### config.mk
export PLATFORM = ihp-sg13g2
export DESIGN_NAME = bcd_to_bin
export DESIGN_NICKNAME = d
export VERILOG_FILES = /design/src/rtl/bcd_to_bin.sv
export SDC_FILE = /design/constraint.sdc
export NUM_CORES = 1
export LEC_CHECK = 0
export BUFFER_PORTS_ARGS = -buffer_cell sg13g2_buf_4
export CORE_MARGIN = 20
export CORE_UTILIZATION = 40
export CTS_BUF_LIST = sg13g2_buf_4 sg13g2_buf_8
export CTS_CLUSTER_DIAMETER = 120
export CTS_CLUSTER_SIZE = 8
export DETAILED_ROUTE_END_ITERATION = 6
export GPL_ROUTABILITY_DRIVEN = 1
export SLEW_MARGIN = 15
export SYNTH_ARGS = -nofsm -noshare
export SYNTH_HDL_FRONTEND = slang
export SYNTH_SLANG_ARGS = --single-unit
export TNS_END_PERCENT = 100
### constraint.sdc
create_clock -name i_clk -period 5.1 [get_ports i_clk]
set_clock_uncertainty 0.2 [all_clocks]
set_input_delay 0.51 -clock i_clk [delete_from_list [all_inputs] [get_ports i_clk]]
set_output_delay 0.51 -clock i_clk [all_outputs]
set_load 0.03 [all_outputs]
### src/rtl/bcd_to_bin.sv
// bcd_to_bin: sequential two-digit BCD to 6-bit binary converter.
// Used to write time-set digits from the BCD display side back into the
// binary hour/minute/second counters. The tens digit is multiplied by ten as
// (msb << 3) + (msb << 1) over two cycles, then the units digit is added.
// Valid/ready handshakes on both the input and output sides.
// Optional build macro: BCD_TO_BIN_SATURATE_EN. When defined, a range
// overflow with legal digits reports MAX_VAL instead of 0.
module bcd_to_bin #(
  parameter int unsigned MAX_VAL = 59
) (
  input  logic       i_clk,
  input  logic       i_reset_n,
  input  logic       i_clear,
  input  logic [3:0] i_bcd_msb,
  input  logic [3:0] i_bcd_lsb,
  input  logic       i_valid,
  output logic       o_ready,
  output logic [5:0] o_bin,
  output logic       o_err,
  output logic       o_valid,
  input  logic       i_ready
);

  typedef enum logic [2:0] {
    ST_IDLE,
    ST_MUL8,
    ST_MUL2,
    ST_ADD,
    ST_DONE
  } state_t;

  localparam logic [7:0] LP_MAX_ACC = 8'(MAX_VAL);
  localparam logic [5:0] LP_MAX_BIN = 6'(MAX_VAL);

  state_t     r_state;
  state_t     w_state_next;
  logic [3:0] r_msb;
  logic [3:0] r_lsb;
  logic       r_digit_err;
  logic [7:0] r_acc;
  logic [5:0] r_bin;
  logic       r_err;

  logic       w_accept;
  logic [7:0] w_sum;
  logic       w_range_err;
  logic [5:0] w_bin_next;
  logic       w_err_next;

  // Handshake flags come straight from the state so they never lag it.
  assign o_ready = (r_state == ST_IDLE);
  assign o_valid = (r_state == ST_DONE);
  assign o_bin   = r_bin;
  assign o_err   = r_err;

  // A clear in the same cycle as an offered input wins, so nothing is captured.
  assign w_accept    = i_valid && o_ready && !i_clear;
  assign w_sum       = r_acc + {4'd0, r_lsb};
  assign w_range_err = (w_sum > LP_MAX_ACC);

  // State register.
  always_ff @(posedge i_clk or negedge i_reset_n) begin
    if (!i_reset_n) begin
      r_state <= ST_IDLE;
    end else begin
      r_state <= w_state_next;
    end
  end

  // Next-state sequencing; fixed four-cycle path regardless of digit legality.
  always_comb begin
    w_state_next = r_state;
    if (i_clear) begin
      w_state_next = ST_IDLE;
    end else begin
      case (r_state)
        ST_IDLE: if (i_valid) w_state_next = ST_MUL8;
        ST_MUL8: w_state_next = ST_MUL2;
        ST_MUL2: w_state_next = ST_ADD;
        ST_ADD:  w_state_next = ST_DONE;
        ST_DONE: if (i_ready) w_state_next = ST_IDLE;
        default: w_state_next = ST_IDLE;
      endcase
    end
  end

  // Result formatting: illegal digits always report 0, range overflow is build-dependent.
  always_comb begin
    w_err_next = r_digit_err || w_range_err;
    w_bin_next = w_sum[5:0];
`ifdef BCD_TO_BIN_SATURATE_EN
    if (r_digit_err) begin
      w_bin_next = 6'd0;
    end else if (w_range_err) begin
      w_bin_next = LP_MAX_BIN;
    end
`else
    if (w_err_next) begin
      w_bin_next = 6'd0;
    end
`endif
  end

  // Datapath: digit capture, shift-add accumulation and the held output registers.
  always_ff @(posedge i_clk or negedge i_reset_n) begin
    if (!i_reset_n) begin
      r_msb       <= 4'd0;
      r_lsb       <= 4'd0;
      r_digit_err <= 1'b0;
      r_acc       <= 8'd0;
      r_bin       <= 6'd0;
      r_err       <= 1'b0;
    end else begin
      case (r_state)
        ST_IDLE: begin
          if (w_accept) begin
            r_msb       <= i_bcd_msb;
            r_lsb       <= i_bcd_lsb;
            r_digit_err <= (i_bcd_msb > 4'd9) || (i_bcd_lsb > 4'd9);
          end
        end
        ST_MUL8: r_acc <= {1'b0, r_msb, 3'b000};
        ST_MUL2: r_acc <= r_acc + {3'b000, r_msb, 1'b0};
        ST_ADD: begin
          if (!i_clear) begin
            r_acc <= w_sum;
            r_bin <= w_bin_next;
            r_err <= w_err_next;
          end
        end
        default: ;
      endcase
    end
  end

endmodule

==> results.md, run 1 <==
* Post-route minimum period at 1.954 ns
* Peak supply drop at 0.002156 V
* PD cells at approximately 210 mW/mm²
* Final Hold Vio Count at 0
* Crit path cell chain: nand3_1 > a221oi_1 > mux2_2 > and4_1 > nor4_1 > o21ai_1 > o21ai_1
* Routed length per instance at about 23 µm
* Crit-path slowest cell: a221oi_1
* Grt ovf at 0
* Nets at between 200 and 250
* H-tree level count at 2
* Max Clock Freq at between 500 and 600 MHz
* DRC at 0
* DRT Pass-1 Iters at 4
* Initial DRC count at 70
* Final ANT Viol Nets at 0
* # Post-CTS Setup Buffers at 0
* Post-CTS Hold Fix Bufs at 0
* Die height at 126.4 µm
* Multi-input gate area at between 0.0015 and 0.002 mm²
* Sequential share of the synthesized area at 0.4434
* Cts repair resizes at 0
* Status: finished clean
* Warnings from Yosys at 1
* #FFs+latches synth at 27
* Reg area at 0.001323 mm²
* FF-to-FF setup slack at 3.15 ns
* CP max stage delay at 0.38 ns
* Crit path top cell by count: o21ai_1
* Compound-Gate Fraction of Synth Area at 0.1472
* Part of the power in the clock network at 0.114
* Routed WL at 4939 µm
* Count of input and output buffers at 21
* P_int at 0.5079 mW
* Post-DP HPWL at around 3900 µm
* Critical Path Source Type: flop
* Final instance area at 0.003355 mm²
* Clk root buf: buf_4
* Area share of and/or/nand/nor cells after synthesis at 0.2342
* Worst EP required at ~5.0 ns
* WS Path Type: flop to flop
* Vias in the first global route at 1359
* Xor and xnor area share after synthesis at 0.08273
* Setup TNS at 0 ns
* Combinational fraction of design power at 0.313
* Post-Syn Area at 0.002983 mm²
* Initial antenna violation count at 0
* Vias per inst at about 6.1
* Initial Util at 0.4175
* LEAKAGE at 251.3 nW
* Synth area leaders: dfrbpq_1, o21ai_1, xnor2_1
* Hold Crit Class: flop to flop
* Crit share post-route at 0.3832
* Later-pin clock latency in the skew report at about 0.20 ns
* Mux contribution to synthesized area at 0.05535
* Syn nets at 201
* Fraction of layout cells with a size suffix above 1 at 0.1389
* Clk pin slew, worst setup/hold paths at ~0.050 ns
* Die ar. at 0.01597 mm²
* Synth top area share at 0.4434
* Largest net degree at the start of global routing at 9
* Unrepaired setup endpoints after global routing: false
* Net Sw Frac at 0.2785
* Reg power frac at 0.574
* Placed cell area at 0.003277 mm²
* Final setup violation count at 0
* # Taps at 0
* Largest family of logic cells by synthesized area: simple AND/OR/NAND/NOR gates
* Area leader, netlist: dfrbpq_1
* Critical Path End Type: flop
* Final Wtd Congestion at between 0.5 and 0.6
* Max-fanout violation count at 0
* Sink Count at 27
* Total core area at about 0.0071 mm²
* Vias at 1321
* WHS at 0.08629 ns
* Max Root-Sink Buffers at 2
* CP delay by family, top: compound AO/OA/AOI/OAI gates
* Boundary Pins at 22
* TritonCTS clock tree: built
* ANT cells at 0
* Distinct cell type count after synthesis at 30
* # fillers at 442
* First-pass GRT wire length at 8020 µm
* Overall Global Routing Usage at 0.04519
* Num rows at 22
* Slew margin rel. at 0.8060
* Crit path max fanout at 7
* Switching power at 0.1961 mW
* Mean Syn Cell Area at roughly 16 µm²
* Die W at 126.4 µm
* Gate Count Post-Synth at 188
* MaxCap Viol Count at 0
* CP arrival at 1.82 ns
* TritonCTS Buffers at 5
* Worst slew pin tran at 0.4865 ns
* CP bufs+invs at 0
* Layout area overhead at 12.47%
* Final slew viol count at 0
==> routing by layer <==
metal,GRT usage,wire [µm]
Metal2,0.1008,2455
Metal3,0.08105,2421
Metal4,0.001196,63
Metal5,0,0
==> state kept, by name, summed over array words and instances (netlist names) <==
signal	count
r_acc	8
o_bin	6
r_lsb	4
r_msb	4
r_digit_err	1
o_err	1
r_state	3
==> worst reg2reg max path, stage by stage (launching register included) <==
cell	delay, ns
dfrbpq_1	0.27
nand3_1	0.12
a221oi_1	0.38
mux2_2	0.26
and4_1	0.09
nor4_1	0.16
o21ai_1	0.22
o21ai_1	0.12
==> power groups by stage <==
stage / sequential [mW] / combinational [mW] / clock [mW]
finish: 0.404 / 0.220 / 0.0800
global route: 0.412 / 0.245 / 0.0919
CTS: 0.405 / 0.222 / 0.0835
detailed placement: 0.409 / 0.220 / 0
global placement: 0.408 / 0.218 / 0
floorplan: 0.408 / 0.156 / 0
==> cell usage in the layout, fill, tap and decap left out, types with 2 or more instances in the layout <==
cell	instances
xor2_1	5
a21o_1	2
nand2b_1	5
or3_1	2
nor3_1	8
dfrbpq_1	27
and3_1	2
a221oi_1	4
mux2_1	8
and4_1	2
buf_4	26
xnor2_1	12
buf_1	10
nor2_1	11
inv_1	6
nand3b_1	3
a21oi_1	9
nand2_1	16
nor2b_1	6
nor4_1	4
o21ai_1	25
or2_1	4
nand3_1	5
a22oi_1	3
and2_1	7
==> synth_stat cells <==
| cell | number |
|---|---|
| nand3b_1 | 3 |
| nor2_2 | 1 |
| xnor2_1 | 12 |
| and3_1 | 2 |
| nor2b_1 | 6 |
| or2_1 | 4 |
| inv_1 | 5 |
| a21oi_2 | 1 |
| mux2_1 | 8 |
| dfrbpq_1 | 27 |
| nand3_1 | 5 |
| a21oi_1 | 9 |
| xor2_1 | 5 |
| a21o_1 | 2 |
| nand2b_1 | 5 |
| a221oi_1 | 4 |
| nor2b_2 | 1 |
| a22oi_1 | 3 |
| o21ai_1 | 25 |
| buf_2 | 1 |
| nor2_1 | 11 |
| or3_1 | 2 |
| and4_1 | 2 |
| buf_8 | 1 |
| nor4_1 | 4 |
| mux2_2 | 1 |
| nor3_1 | 8 |
| nand2_1 | 16 |
| and2_1 | 7 |
| buf_1 | 7 |
==> final timing paths <==
check | end | startpoint | cells past startpoint
max in group asynchronous | r_lsb[3] | i_reset_n | 3
worst max-delay path | o_bin[5] | r_acc[0] | 7
min in group asynchronous | r_acc[0] | i_reset_n | 1
worst max register to register | o_bin[5] | r_acc[0] | 7
worst min register to register | o_bin[3] | o_bin[3] | 2
worst min-delay path | o_bin[3] | o_bin[3] | 2
==> layout make-up <==
cell class | count | share of cell area
multi-input cells | 147 | 0.4619
flip-flops and latches | 27 | 0.3943
repair buffers | 31 | 0.1125
clock buffers | 5 | 0.02163
inverters | 5 | 0.008112
clock inverters | 1 | 0.001622
==> logic make-up after synthesis <==
kind of cell | Yosys count
AO/OA/AOI/OAI | 44
XOR/XNOR | 17
buffers and inverters | 14
flip-flops | 27
multiplexers | 9
AND/OR/NAND/NOR | 77
==> metrics by stage <==
stage	worst slack (ns)	power, mW	utilization	std cells
after floorplan	3.406	0.5649	-	188
after global placement	3.160	0.6256	0.4586	210
after detailed placement	3.143	0.6293	0.4586	210
after CTS	3.128	0.7105	0.4695	216
after global routing	2.948	0.7483	0.4695	216
final	3.146	0.7042	0.4695	216
Note: power is estimated with default switching activity, not from simulation.
==> run 2, diff against run 1 <==
==> constraint.sdc (replaced) <==
create_clock -name i_clk -period 1.7 [get_ports i_clk]
set_clock_uncertainty 0.2 [all_clocks]
set_input_delay 0.17 -clock i_clk [delete_from_list [all_inputs] [get_ports i_clk]]
set_output_delay 0.17 -clock i_clk [all_outputs]
set_load 0.03 [all_outputs]
==> run 2 against run 1 <==
Compared with the run above: first-iteration DRC count fell by 34%; critical endpoint is now o_bin[2]; core utilization rose by 4.9 points; cell area rose by 10%; worst setup slack got worse by 3.1 ns; power rose to 3.1 times the previous value.
==> results.md, run 2 (synthesized netlist as in run 1, its figures left out) <==
* Final WS setup at 0.08164 ns (-3.064 ns)
* Die height at 126.4 µm (unchanged)
* Vias at 1433 (+8.5%)
* Critical Path Source Type: flop
* Clk root buf: buf_4
* Placed Cells at 223 (+6.2%)
* P_int at 1.563 mW (+210%)
* Die ar. at 0.01597 mm² (unchanged)
* Part of the power in the clock network at 0.109 (-0.005)
* Worst slew pin tran at 0.2902 ns (-0.1963 ns)
* Max Root-Sink Buffers at 2 (unchanged)
* Clk pin slew, worst setup/hold paths at 0.05 ns (about the same)
* Grt ovf at 0 (unchanged)
* Routed WL at 5099 µm (+3.2%)
* Critical Path End Type: flop
* Count of input and output buffers at 21 (unchanged)
* Routed length per instance at 20.73 µm (-9.4%)
* CP arrival at 1.48 ns (-0.34 ns)
* TritonCTS clock tree: built
* Fraction of layout cells with a size suffix above 1 at 0.1585 (+0.01965)
* Die W at 126.4 µm (unchanged)
* Layout area overhead at 24.27%
* Initial DRC count at 46 (-34%)
* Initial antenna violation count at 0 (unchanged)
* Final Instance Count excl. Fillers at 246 (+14%)
* Sink Count at 27 (unchanged)
* Status: finished clean
* First-pass GRT wire length at 8330 µm (+3.9%)
* Switching power at 0.5937 mW (+200%)
* Final ANT Viol Nets at 0 (unchanged)
* Post-DP HPWL at 4018 µm (+3.6%)
* Commonest cells after routing, fill and taps aside: buf_4, o21ai_1, dfrbpq_1
* Later-pin clock latency in the skew report at 0.19 ns (about the same)
* Dpl ws at 0.04549 ns (-3.098 ns)
* Final setup violation count at 0 (unchanged)
* Final Hold Vio Count at 0 (unchanged)
* Commonest non-fill, non-tap cell in the layout: buf_4
* WS Path Type: flop to flop
* Max-fanout violation count at 0 (unchanged)
* Total core area at 0.007145 mm² (unchanged)
* TritonCTS Buffers at 5 (unchanged)
* Worst EP required at 1.57 ns (-3.39 ns)
* Final Wtd Congestion at 0.4999 (-0.16%)
* DRT Pass-1 Iters at 4 (unchanged)
* Boundary Pins at 22 (unchanged)
* Num rows at 22 (unchanged)
* Setup TNS at 0 ns (unchanged)
* LEAKAGE at 239.4 nW (-4.7%)
* Largest net degree at the start of global routing at 9 (unchanged)
* Vias in the first global route at 1485 (+9.3%)
* Peak supply drop at 0.004771 V (+120%)
* Crit path max fanout at 7 (unchanged)
* Reg area at 0.001328 mm² (+0.41%)
* Crit share post-route at 0.9520 (+0.5688)
* Overall Global Routing Usage at 0.04557 (+0.0003862)
* Initial Util at 0.4175 (unchanged)
* # fillers at 402 (-9.0%)
* Slew margin rel. at 0.8842 (+0.07829)
* Nets at 260 (+13%)
* # Taps at 0 (unchanged)
* Post-route minimum period at 1.618 ns (-0.3358 ns)
* Net Sw Frac at 0.2753 (-0.003173)
* MaxCap Viol Count at 0 (unchanged)
* Reg power frac at 0.566 (-0.008)
* H-tree level count at 2 (unchanged)
* Vias per inst at 5.825 (-4.8%)
* Hold Crit Class: flop to flop
* DRC at 0 (unchanged)
* PD cells at 581.8 mW/mm² (+180%)
* Max FFs per register at 8 (unchanged)
* Final slew viol count at 0 (unchanged)
* Max Clock Freq at 617.9 MHz (+21%)
* ANT cells at 0 (unchanged)
* Most flops, register: r_acc
* Multi-input gate area at 0.001560 mm² (+0.70%)
* Combinational fraction of design power at 0.326 (+0.013)
run 2: changes by cell type in the layout (fill, tap and decap cells not counted), moves of 3 or more:
| cell | change |
|---|---|
| dfrbpq_1 | -3 |
| dlygate4sd3_1 | +12 |
| buf_1 | +13 |
| dfrbpq_2 | +3 |
| buf_2 | +5 |
run 2: cell type report:
type	instances	area share
Inverter	5	0.007342
Sequential cell	27	0.3583
Clock inverter	1	0.001468
Multi-Input combinational cell	147	0.4209
Clock buffer	5	0.01958
Timing Repair Buffer	61	0.1924
run 2: routing by layer:
layer	global-route usage	vias up	routed length [µm]
Metal2	0.1059	614	2555
Metal4	0.002392	0	152
Metal5	0	-	0
Metal1	-	794	-
Metal3	0.07768	25	2392
run 2: repair_timing:
action,in CTS,in global routing
gates resized for setup,0,8
endpoints found under the setup margin,0,10
endpoints found under the hold margin,14,0
hold buffers,12,0
setup buffers,0,5
run 2: worst paths after layout:
| path | start | endpoint | slack [ns] | depth (start not counted) |
|---|---|---|---|---|
| setup / recovery | r_acc[0] | o_bin[2] | 0.08 | 9 |
| hold / removal | o_bin[3] | o_bin[3] | 0.09 | 2 |
| setup reg to reg | r_acc[0] | o_bin[2] | 0.08 | 9 |
| hold reg to reg | o_bin[3] | o_bin[3] | 0.09 | 2 |
| max in group asynchronous | i_reset_n | r_state[2] | 0.56 | 4 |
| min in group asynchronous | i_reset_n | r_acc[1] | 0.34 | 2 |
run 2: worst max-delay path: stages (launching register included):
cell and delay (ns):
dfrbpq_2 0.21, nand3_1 0.08, a221oi_1 0.22, buf_2 0.15, o21ai_1 0.10, nor2_2 0.11, and3_1 0.15, o21ai_1 0.06
buf_2 0.11, o21ai_1 0.09
run 2: power groups by stage:
stage	registers [mW]	logic (mW)	clock network (mW)
after floorplan	1.23	0.469	0
after CTS	1.22	0.696	0.241
after global routing	1.24	0.773	0.264
final	1.22	0.702	0.235
after global placement	1.23	0.671	0
after detailed placement	1.23	0.678	0
run 2: through the flow:
stage,total power [mW],cell area [µm²],util,hold slack [ns]
6_report,2.157,3707,0.5188,0.08906
5_1_grt,2.281,3707,0.5188,0.1049
4_1_cts,2.157,3647,0.5104,0.09417
3_5_place_dp,1.909,3373,0.4721,0.07989
3_3_place_gp,1.899,3373,0.4721,0.07682
2_1_floorplan,1.695,2983,-,0.02272
